File: config.mk
export PLATFORM = ihp-sg13g2
export DESIGN_NAME = prio_enc_scan_flat
export DESIGN_NICKNAME = d
export VERILOG_FILES = /design/src/rtl/prio_enc_scan_if.sv /design/src/rtl/prio_enc_scan.sv /design/src/flat_wrapper.sv
export SDC_FILE = /design/constraint.sdc
export NUM_CORES = 1
export LEC_CHECK = 0
export BUFFER_PORTS_ARGS = -buffer_cell sg13g2_buf_4
export CAP_MARGIN = 15
export CORE_ASPECT_RATIO = 1.25
export CORE_MARGIN = 35
export CORE_UTILIZATION = 46
export CTS_CLUSTER_DIAMETER = 100
export CTS_CLUSTER_SIZE = 6
export DETAILED_ROUTE_END_ITERATION = 7
export PLACE_DENSITY = 0.69
export SETUP_SLACK_MARGIN = 0.4
export SLEW_MARGIN = 20
export SYNTH_ARGS = -nofsm -noshare
export SYNTH_HDL_FRONTEND = slang
export SYNTH_SLANG_ARGS = --single-unit
File: constraint.sdc
create_clock -name clk -period 2.7 [get_ports clk]
set_input_delay 0.27 -clock clk [delete_from_list [all_inputs] [get_ports clk]]
set_output_delay 0.27 -clock clk [all_outputs]
set_load 0.01 [all_outputs]
File: src/rtl/prio_enc_scan_if.sv
// Bundle of request, encoded-result and seven-segment display signals
// for the prio_enc_scan block. The master side drives requests and hold;
// the slave side (the encoder) drives the result and the display pins.
interface prio_enc_scan_if #(
   parameter int WIDTH = 16
);
   localparam int IDX_W = $clog2(WIDTH);

   logic [WIDTH-1:0] din;       // request lines
   logic             hold;      // freeze dout/valid
   logic [IDX_W-1:0] dout;      // encoded winning index
   logic             valid;     // at least one request was set
   logic [7:0]       segments;  // {dp,g,f,e,d,c,b,a}, active-low
   logic [3:0]       anodes;    // digit enables, active-low

   modport master (
      output din,
      output hold,
      input  dout,
      input  valid,
      input  segments,
      input  anodes
   );

   modport slave (
      input  din,
      input  hold,
      output dout,
      output valid,
      output segments,
      output anodes
   );
endinterface

File: src/rtl/prio_enc_scan.sv
// Registered priority encoder over WIDTH request lines with selectable
// priority direction and a hold mode. The winning index is also shown in
// hex on a 4-digit multiplexed seven-segment display (ptr 0 = rightmost).
// Every output comes straight from a flop; din and hold only reach the
// outputs through din_q and the dout/valid registers.
module prio_enc_scan #(
   parameter int WIDTH          = 16,
   parameter int SCAN_DIV       = 50000,
   parameter int LOW_PRIO_FIRST = 0
) (
   input logic           clk,
   input logic           rst_n,
   prio_enc_scan_if.slave bus
);
   localparam int IDX_W   = $clog2(WIDTH);
   localparam int PRESC_W = (SCAN_DIV > 1) ? $clog2(SCAN_DIV) : 1;

   localparam logic [PRESC_W-1:0] PRESC_LAST = PRESC_W'(SCAN_DIV - 1);
   localparam logic [6:0]         GLYPH_DASH  = 7'b0111111;
   localparam logic [6:0]         GLYPH_BLANK = 7'b1111111;

   // Hex digit to active-low gfedcba pattern.
   function automatic logic [6:0] hex_glyph(input logic [3:0] nib);
      case (nib)
         4'h0:    return 7'b1000000;
         4'h1:    return 7'b1111001;
         4'h2:    return 7'b0100100;
         4'h3:    return 7'b0110000;
         4'h4:    return 7'b0011001;
         4'h5:    return 7'b0010010;
         4'h6:    return 7'b0000010;
         4'h7:    return 7'b1111000;
         4'h8:    return 7'b0000000;
         4'h9:    return 7'b0010000;
         4'hA:    return 7'b0001000;
         4'hB:    return 7'b0000011;
         4'hC:    return 7'b1000110;
         4'hD:    return 7'b0100001;
         4'hE:    return 7'b0000110;
         4'hF:    return 7'b0001110;
         default: return 7'b1111111;
      endcase
   endfunction

   // Full segment byte (dp off) for digit position p given the index and valid.
   function automatic logic [7:0] digit_seg(input logic [1:0] p,
                                            input logic [7:0] idx,
                                            input logic       vld);
      logic [6:0] g;
      g = GLYPH_BLANK;
      if (!vld) begin
         g = GLYPH_DASH;
      end else begin
         case (p)
            2'd0:    g = hex_glyph(idx[3:0]);
            2'd1:    g = (IDX_W <= 4) ? GLYPH_BLANK : hex_glyph(idx[7:4]);
            default: g = GLYPH_BLANK;
         endcase
      end
      return {1'b1, g};
   endfunction

   logic [WIDTH-1:0]   din_q,      din_d;
   logic [IDX_W-1:0]   dout_q,     dout_d;
   logic               valid_q,    valid_d;
   logic [PRESC_W-1:0] presc_q,    presc_d;
   logic [1:0]         ptr_q,      ptr_d;
   logic [3:0]         anodes_q,   anodes_d;
   logic [7:0]         segments_q, segments_d;

   logic [IDX_W-1:0]   enc_idx_s;
   logic               enc_hit_s;

   // Priority encode the sampled requests; the last set bit visited wins.
   always_comb begin
      enc_idx_s = '0;
      enc_hit_s = 1'b0;
      if (LOW_PRIO_FIRST != 0) begin
         for (int i = WIDTH - 1; i >= 0; i--) begin
            enc_idx_s = din_q[i] ? IDX_W'(i) : enc_idx_s;
            enc_hit_s = enc_hit_s | din_q[i];
         end
      end else begin
         for (int i = 0; i < WIDTH; i++) begin
            enc_idx_s = din_q[i] ? IDX_W'(i) : enc_idx_s;
            enc_hit_s = enc_hit_s | din_q[i];
         end
      end
   end

   // Input sampling and result register with hold; din_q keeps sampling while held.
   always_comb begin
      din_d   = bus.din;
      dout_d  = dout_q;
      valid_d = valid_q;
      if (bus.hold) begin
         dout_d  = dout_q;
         valid_d = valid_q;
      end else begin
         dout_d  = enc_idx_s;
         valid_d = enc_hit_s;
      end
   end

   // Display scan: on prescaler wrap advance the digit and load anodes and segments together.
   always_comb begin
      presc_d    = presc_q + PRESC_W'(1);
      ptr_d      = ptr_q;
      anodes_d   = anodes_q;
      segments_d = segments_q;
      if (presc_q == PRESC_LAST) begin
         presc_d    = '0;
         ptr_d      = ptr_q + 2'd1;
         anodes_d   = ~(4'b0001 << ptr_d);
         segments_d = digit_seg(ptr_d, 8'(dout_q), valid_q);
      end else begin
         ptr_d      = ptr_q;
         anodes_d   = anodes_q;
         segments_d = segments_q;
      end
   end

   // State registers with asynchronous reset to digit 0, blank, no result.
   always_ff @(posedge clk or negedge rst_n) begin
      if (!rst_n) begin
         din_q      <= '0;
         dout_q     <= '0;
         valid_q    <= 1'b0;
         presc_q    <= '0;
         ptr_q      <= 2'd0;
         anodes_q   <= 4'b1110;
         segments_q <= 8'hFF;
      end else begin
         din_q      <= din_d;
         dout_q     <= dout_d;
         valid_q    <= valid_d;
         presc_q    <= presc_d;
         ptr_q      <= ptr_d;
         anodes_q   <= anodes_d;
         segments_q <= segments_d;
      end
   end

   assign bus.dout     = dout_q;
   assign bus.valid    = valid_q;
   assign bus.segments = segments_q;
   assign bus.anodes   = anodes_q;

endmodule
File: src/flat_wrapper.sv
// flat-port wrapper written by rule: the top's interface ports become plain ports
module prio_enc_scan_flat 
#(
   parameter int WIDTH          = 16,
   parameter int SCAN_DIV       = 50000,
   parameter int LOW_PRIO_FIRST = 0
)
  (clk, rst_n, bus_din, bus_hold, bus_dout, bus_valid, bus_segments, bus_anodes);
  prio_enc_scan_if #(.WIDTH(WIDTH)) bus_i ();
  input logic clk;
  input logic rst_n;
  input wire logic [$bits(bus_i.din)-1:0] bus_din;
  input wire logic [$bits(bus_i.hold)-1:0] bus_hold;
  output wire logic [$bits(bus_i.dout)-1:0] bus_dout;
  output wire logic [$bits(bus_i.valid)-1:0] bus_valid;
  output wire logic [$bits(bus_i.segments)-1:0] bus_segments;
  output wire logic [$bits(bus_i.anodes)-1:0] bus_anodes;
  assign bus_i.din = bus_din;
  assign bus_i.hold = bus_hold;
  assign bus_dout = bus_i.dout;
  assign bus_valid = bus_i.valid;
  assign bus_segments = bus_i.segments;
  assign bus_anodes = bus_i.anodes;
  prio_enc_scan #(.WIDTH(WIDTH), .SCAN_DIV(SCAN_DIV), .LOW_PRIO_FIRST(LOW_PRIO_FIRST)) u_core (.clk(clk), .rst_n(rst_n), .bus(bus_i));
endmodule
==> metrics.yaml, run 1 <==
run_status:
  status: "complete, no violations"
timing:
  finalCriticalPeriod_ps: 1449
  relSlewSlack: 0.8442
  finalSetupViolCount: 0
  finalCritPeriodShare: 0.5366
  tightest_slew_ps: 390.7
  whs_ps: 127.3
  clock_skew_ps: 3.689
  hold_viol_final: 0
  drv_slew: 0
  rsz0062_at_grt: "no"
  max_freq_ghz: 0.6902
  drv_fanout: 0
  fin_setup_tns_ps: 0
logic_synthesis:
  synth.cells.most_frequent: "dfrbpq_1, inv_1, nor2_1"
  syn_inst: 218
  synth.avg_cell_area_um2: 19.19
  synth_ff_type: "dfrbpq_1"
  synth_cell_types: 31
  synth_warnings: 1
  synth_seq_cells: 50
  synthMostInstantiatedCell: "dfrbpq_1"
  synth_area_mm2: 0.004184
  synth_top_area_frac: 0.5855
  syn_nets: 237
  synthTopCellsByArea: "dfrbpq_1, xnor2_1, mux2_1"
  ys_seq_area_frac: 0.5855
  yosysTopAreaCell: "dfrbpq_1"
floorplan:
  die_x_um: 155.3
  initial_core_util: 0.4825
  ios: 36
  rows: 27
  die_area_mm2: 0.02743
  core_mm2: 0.008671
  dieHeight_um: 176.6
  tap-cell-count: 0
critical_path:
  setup.worst_path.end_class: "flip-flop"
  path_class: "flip-flop to flip-flop"
  worstSetupStartpointType: "flip-flop"
  critical_path_arrival_ps: 1560
  crit_fanout: 8
  cp_data_required_time_ps: 2810
  r2r_setup_slack_ps: 1250
flow_run:
  drv_cap: 0
grt:
  use_metal3: 0.05207
  antenna_found_initial: 0
  grt_pass1_vias: 1613
  grtUsageTotal: 0.03262
  busiest_layer: "Metal2"
  grt_pass1_wl_um: 10060
  use_metal4: 0
  grt_start_max_net_pins: 9
  gr-usage-metal2: 0.08131
  overflow: 0
drt:
  drt-total-wl_um: 6347
  wire_per_inst_um: 23.16
  via_per_inst: 5.668
  dr.pass1.iters: 4
  postRouteAntennaNets: 0
  drc: 0
  drt_iter0_drc: 86
  dr_total_vias: 1553
cells_and_area:
  drive_above_1_share: 0.1715
  nFillCells: 475
  final_nets: 289
  final_cell_area_mm2: 0.004835
  areaGrowthSynthToFinish_pct: 15.57
  n_antenna_cell: 0
placement:
  globalplace.congestion: 0.4997
  place_hpwl_um: 5146
  postPlaceCellArea_mm2: 0.004672
  portBuffers: 34
clock_network:
  cts_hold_buffers: 0
  clkLatencyLatePin_ps: 220
  post-cts-setup-buffers: 0
  cts_buffers: 9
  clk_pin_slew_worst_paths_ps: 50
  clockBufferDepth: 2
  cts_tree: "done"
  cts_max_level: 3
  clockRootBuffer: "buf_4"
  cts_num_sinks: 50
  cts-resized-gates: 0
power:
  powerDensity_mw_per_mm2: 277.0
  p_leak_nw: 264.0
  ir_worst_vdd_uv: 2649
hold_path:
  hold_class: "primary input to flip-flop"
## cells by family (layout without fill, tap and decap cells)
family,after synthesis,count (layout),synth area share
AOI/OAI and AO/OA,27,27,0.06545
xor gates and xnor gates,18,18,0.06245
buffers and inverters,29,85,0.05508
DFF,50,50,0.5855
muxes,12,12,0.05204
other,1,1,0.001735
and+or+nand+nor,81,81,0.1778
## routing by layer
metal   part of all wire  wire length [um]
Metal2              0.54              3413
Metal3              0.45              2829
Metal4             0.016               103
Metal5                 0                 0
## power by group
part | switching (mW) | internal (mW) | total (mW)
clock | 0.153 | 0.129 | 0.283
sequential | 0.00690 | 0.991 | 0.998
combinational | 0.0289 | 0.0297 | 0.0586
total | 0.189 | 1.15 | 1.34
## stage by stage
step           setup WS (ps)  total power [mW]  std cells  utilization
6_report                1251             1.339        274       0.5576
5_1_grt                 1150             1.381        274       0.5576
4_1_cts                 1252             1.350        274       0.5576
3_5_place_dp            1265             1.069        259       0.5388
3_3_place_gp            1315             1.069        259       0.5388
2_1_floorplan           1651             1.035        218            -
## placed cells by master, fill, tap and decap left out, types with 6 or more instances in the layout
| cell | Yosys | final |
|---|---|---|
| nand2b_1 | 10 | 10 |
| o21ai_1 | 13 | 13 |
| a21oi_1 | 6 | 6 |
| nand2_1 | 12 | 12 |
| buf_1 | 5 | 15 |
| inv_1 | 20 | 26 |
| nor2_1 | 16 | 16 |
| nor4_1 | 6 | 6 |
| or2_1 | 8 | 8 |
| dfrbpq_1 | 50 | 50 |
| xnor2_1 | 15 | 15 |
| mux2_1 | 12 | 12 |
| buf_4 | 0 | 43 |
## flip-flops by register name, indices dropped and copies added (netlist names)
name	count
u_core.bus.anodes	4
u_core.ptr_q	2
u_core.din_q	16
u_core.presc_q	16
u_core.bus.valid	1
u_core.bus.dout	4
u_core.bus.segments	7
## area by class of cell
type                            instances  area (um2)  share of cell area
Inverter                               21       116.1             0.02402
Clock buffer                            9       130.6             0.02702
Clock inverter                          6       32.66            0.006754
Timing Repair Buffer                   49       602.4              0.1246
Tie cell                                1       7.258            0.001501
Multi-Input combinational cell        138        1497              0.3096
Sequential cell                        50        2449              0.5066
## worst paths after layout
| path | start | to | cells after the start |
|---|---|---|---|
| min in group asynchronous | rst_n | u_core.din_q[14]$_DFF_PN0_ | 1 |
| max in group asynchronous | rst_n | u_core.bus.dout[3]$_DFFE_PN0N_ | 5 |
| min | bus_din[4] | u_core.din_q[4]$_DFF_PN0_ | 1 |
| min reg2reg | u_core.presc_q[13]$_DFF_PN0_ | u_core.presc_q[13]$_DFF_PN0_ | 1 |
| max | u_core.presc_q[0]$_DFF_PN0_ | u_core.bus.segments[0]$_DFFE_PN1P_ | 4 |
| max reg2reg | u_core.presc_q[0]$_DFF_PN0_ | u_core.bus.segments[0]$_DFFE_PN1P_ | 4 |
## worst max-delay path, cell delays in order, from the launching register on
cell      delay, ps
dfrbpq_1        250
nand4_1         370
nor3_2          260
buf_1           250
mux2_1          210
(Power assumes the default switching activity.)
==> run 2, diff against run 1 <==
clock period = 1.4 ns   (was 2.7 ns; I/O delays follow)
==> run 2 against run 1 <==
Compared with the run above: critical path depth rose by 2; via count grew 11%; sequential share of layout area decreased by 4.4 points; clock power grew 94%; worst setup slack worse by 910 ps; non-clock buffer count up 38; count of clock-buffer cells in the layout stayed put; utilization is 5.8 points higher; first-iteration DRC count up 28%; clock skew is 1.1 ps higher; design area is 10% higher; largest cell class unchanged.
==> metrics.yaml, run 2 (synthesized netlist as in run 1, its figures left out) <==
cells_and_area:
  mostFrequentLayoutCells: "buf_4, dfrbpq_1, inv_1, buf_1"  # was dfrbpq_1, buf_4, inv_1, nor2_1
  final_cell_area_mm2: 0.005342  # was 0.004835 mm2
  drive_above_1_share: 0.2340  # was 0.1715
  final_common_cell: "buf_4"  # was dfrbpq_1
  areaGrowthSynthToFinish_pct: 27.67  # was 15.57%
  n_antenna_cell: 0  # unchanged
  fin_cells: 312  # was 274
  final_nets: 327  # was 289
power:
  powerDensity_mw_per_mm2: 490.6  # was 277.0 mW/mm2
  p_total_mw: 2.621  # was 1.339 mW
  ir_worst_vdd_uv: 4643  # was 2649 uV
  p_leak_nw: 241.9  # was 264.0 nW
grt:
  grt_start_max_net_pins: 9  # unchanged
  antenna_found_initial: 0  # unchanged
  overflow: 0  # unchanged
  grt_pass1_wl_um: 10860  # was 10,060 um
  grtUsageTotal: 0.03544  # was 0.03262
  grt_pass1_vias: 1730  # was 1,613
drt:
  wire_per_inst_um: 22.90  # was 23.16 um
  drc: 0  # unchanged
  route.metal4.wl_um: 159  # was 103 um
  postRouteAntennaNets: 0  # unchanged
  drt_iter0_drc: 110  # was 86
  drt-total-wl_um: 7144  # was 6347 um
  via_per_inst: 5.535  # was 5.668
  dr.pass1.iters: 4  # unchanged
  dr_total_vias: 1727  # was 1,553
  route.layer.metal2.wl_um: 3932  # was 3413 um
  routed-wl-metal3_um: 3052  # was 2829 um
timing:
  max_freq_ghz: 0.9420  # was 0.6902 GHz
  clock_skew_ps: 4.784  # was 3.689 ps
  fin_setup_tns_ps: 0  # unchanged
  drv_fanout: 0  # unchanged
  hold_viol_final: 0  # unchanged
  finalSetupViolCount: 0  # unchanged
  rsz0062_at_grt: "yes"  # was no
  tightest_slew_ps: 218.7  # was 390.7 ps
  finalCritPeriodShare: 0.7582  # was 0.5366
  relSlewSlack: 0.9128  # was 0.8442
  finalCriticalPeriod_ps: 1062  # was 1449 ps
  drv_slew: 0  # unchanged
hold_path:
  hold_class: "primary input to flip-flop"  # unchanged
clock_network:
  clk_pin_slew_worst_paths_ps: 50  # about the same
  cts_num_sinks: 50  # unchanged
  cts_max_level: 3  # unchanged
  clkLatencyLatePin_ps: 230  # was 220 ps
  cts_tree: "done"  # unchanged
  cts_buffers: 9  # unchanged
  clockRootBuffer: "buf_4"  # unchanged
  clockBufferDepth: 2  # unchanged
floorplan:
  ios: 36  # unchanged
  die_x_um: 155.3  # unchanged
  core_mm2: 0.008671  # unchanged
  tap-cell-count: 0  # unchanged
  rows: 27  # unchanged
  initial_core_util: 0.4825  # unchanged
  dieHeight_um: 176.6  # unchanged
  die_area_mm2: 0.02743  # unchanged
placement:
  globalplace.congestion: 0.5023  # was 0.4997
  portBuffers: 34  # unchanged
  place_inst: 261  # was 259
  postPlaceCellArea_mm2: 0.004714  # was 0.004672 mm2
  place_hpwl_um: 5189  # was 5146 um
critical_path:
  crit_fanout: 5  # was 8
  cp_data_required_time_ps: 1520  # was 2810 ps
  critical_path_arrival_ps: 1180  # was 1560 ps
  cp_top_family: "simple AND/OR/NAND/NOR gates"  # unchanged
  setup.worst_path.end_class: "flip-flop"  # unchanged
  critical_path_buf_inv_count: 2  # was 1
  cp_slowest_cell: "or4_1"  # was nand4_1
  worstSetupStartpointType: "flip-flop"  # unchanged
  max_stage_delay_ps: 230  # was 370 ps
  crit_chain: "nand2_2 > or4_1 > nor3_2 > buf_8 > buf_2 > mux2_1"  # was nand4_1 > nor3_2 > buf_1 > mux2_1
  path_class: "flip-flop to flip-flop"  # unchanged
run_status:
  status: "complete, no violations"  # unchanged
flow_run:
  drv_cap: 0  # unchanged
## run 2: changes by cell type in the layout (fill, tap and decap cells not counted), sizes merged
cell	before	now
buf	58	80
dlygate4sd3	0	16
## run 2: path summary, 6_finish.rpt
path | from | end | slack, ps | depth (start not counted)
worst max-delay path | u_core.presc_q[8]$_DFF_PN0_ | u_core.bus.anodes[1]$_DFFE_PN1P_ | 340 | 6
min in group asynchronous | rst_n | u_core.presc_q[1]$_DFF_PN0_ | 110 | 1
worst min register to register | u_core.presc_q[13]$_DFF_PN0_ | u_core.presc_q[13]$_DFF_PN0_ | 290 | 1
worst min-delay path | bus_hold | u_core.bus.dout[3]$_DFFE_PN0N_ | 80 | 2
max in group asynchronous | rst_n | u_core.bus.valid$_DFFE_PN0N_ | 900 | 3
worst max register to register | u_core.presc_q[8]$_DFF_PN0_ | u_core.bus.anodes[1]$_DFFE_PN1P_ | 340 | 6
## run 2: repair_timing
action,CTS,global route
hold endpoints to repair,16,0
hold buffers,16,0
resized for setup,8,10
setup endpoints to repair,23,25
setup buffers,14,6
pin swaps,5,6
## run 2: per-layer routing
| layer | up-vias | GRT usage | part of all wire |
|---|---|---|---|
| Metal1 | 950 | - | - |
| Metal2 | 738 | 0.09160 | 0.55 |
| Metal3 | 39 | 0.05399 | 0.43 |
| Metal4 | 0 | 0 | 0.022 |
| Metal5 | - | 0 | 0 |
## run 2: metrics by stage
step | setup WS (ps) | util | hold slack (ps)
5_1_grt | 306.9 | 0.6160 | 62.57
4_1_cts | 339.9 | 0.6087 | 71.82
6_report | 338.5 | 0.6160 | 79.43
3_5_place_dp | 201.5 | 0.5436 | 232.2
3_3_place_gp | 213.3 | 0.5436 | 232.3
2_1_floorplan | 375.7 | - | 172.2
## run 2: power breakdown
group          switching, mW  internal, mW
clock                  0.299         0.249
combinational         0.0617        0.0820
sequential            0.0138          1.91
total                  0.375          2.25
## run 2: final cells by class
type,count,area [um2]
Multi-Input combinational cell,138,1504
Sequential cell,50,2473
Clock inverter,6,32.66
Timing Repair Buffer,87,1078
Fill cell,446,3329
Inverter,21,116.1
Tie cell,1,7.258
Clock buffer,9,130.6
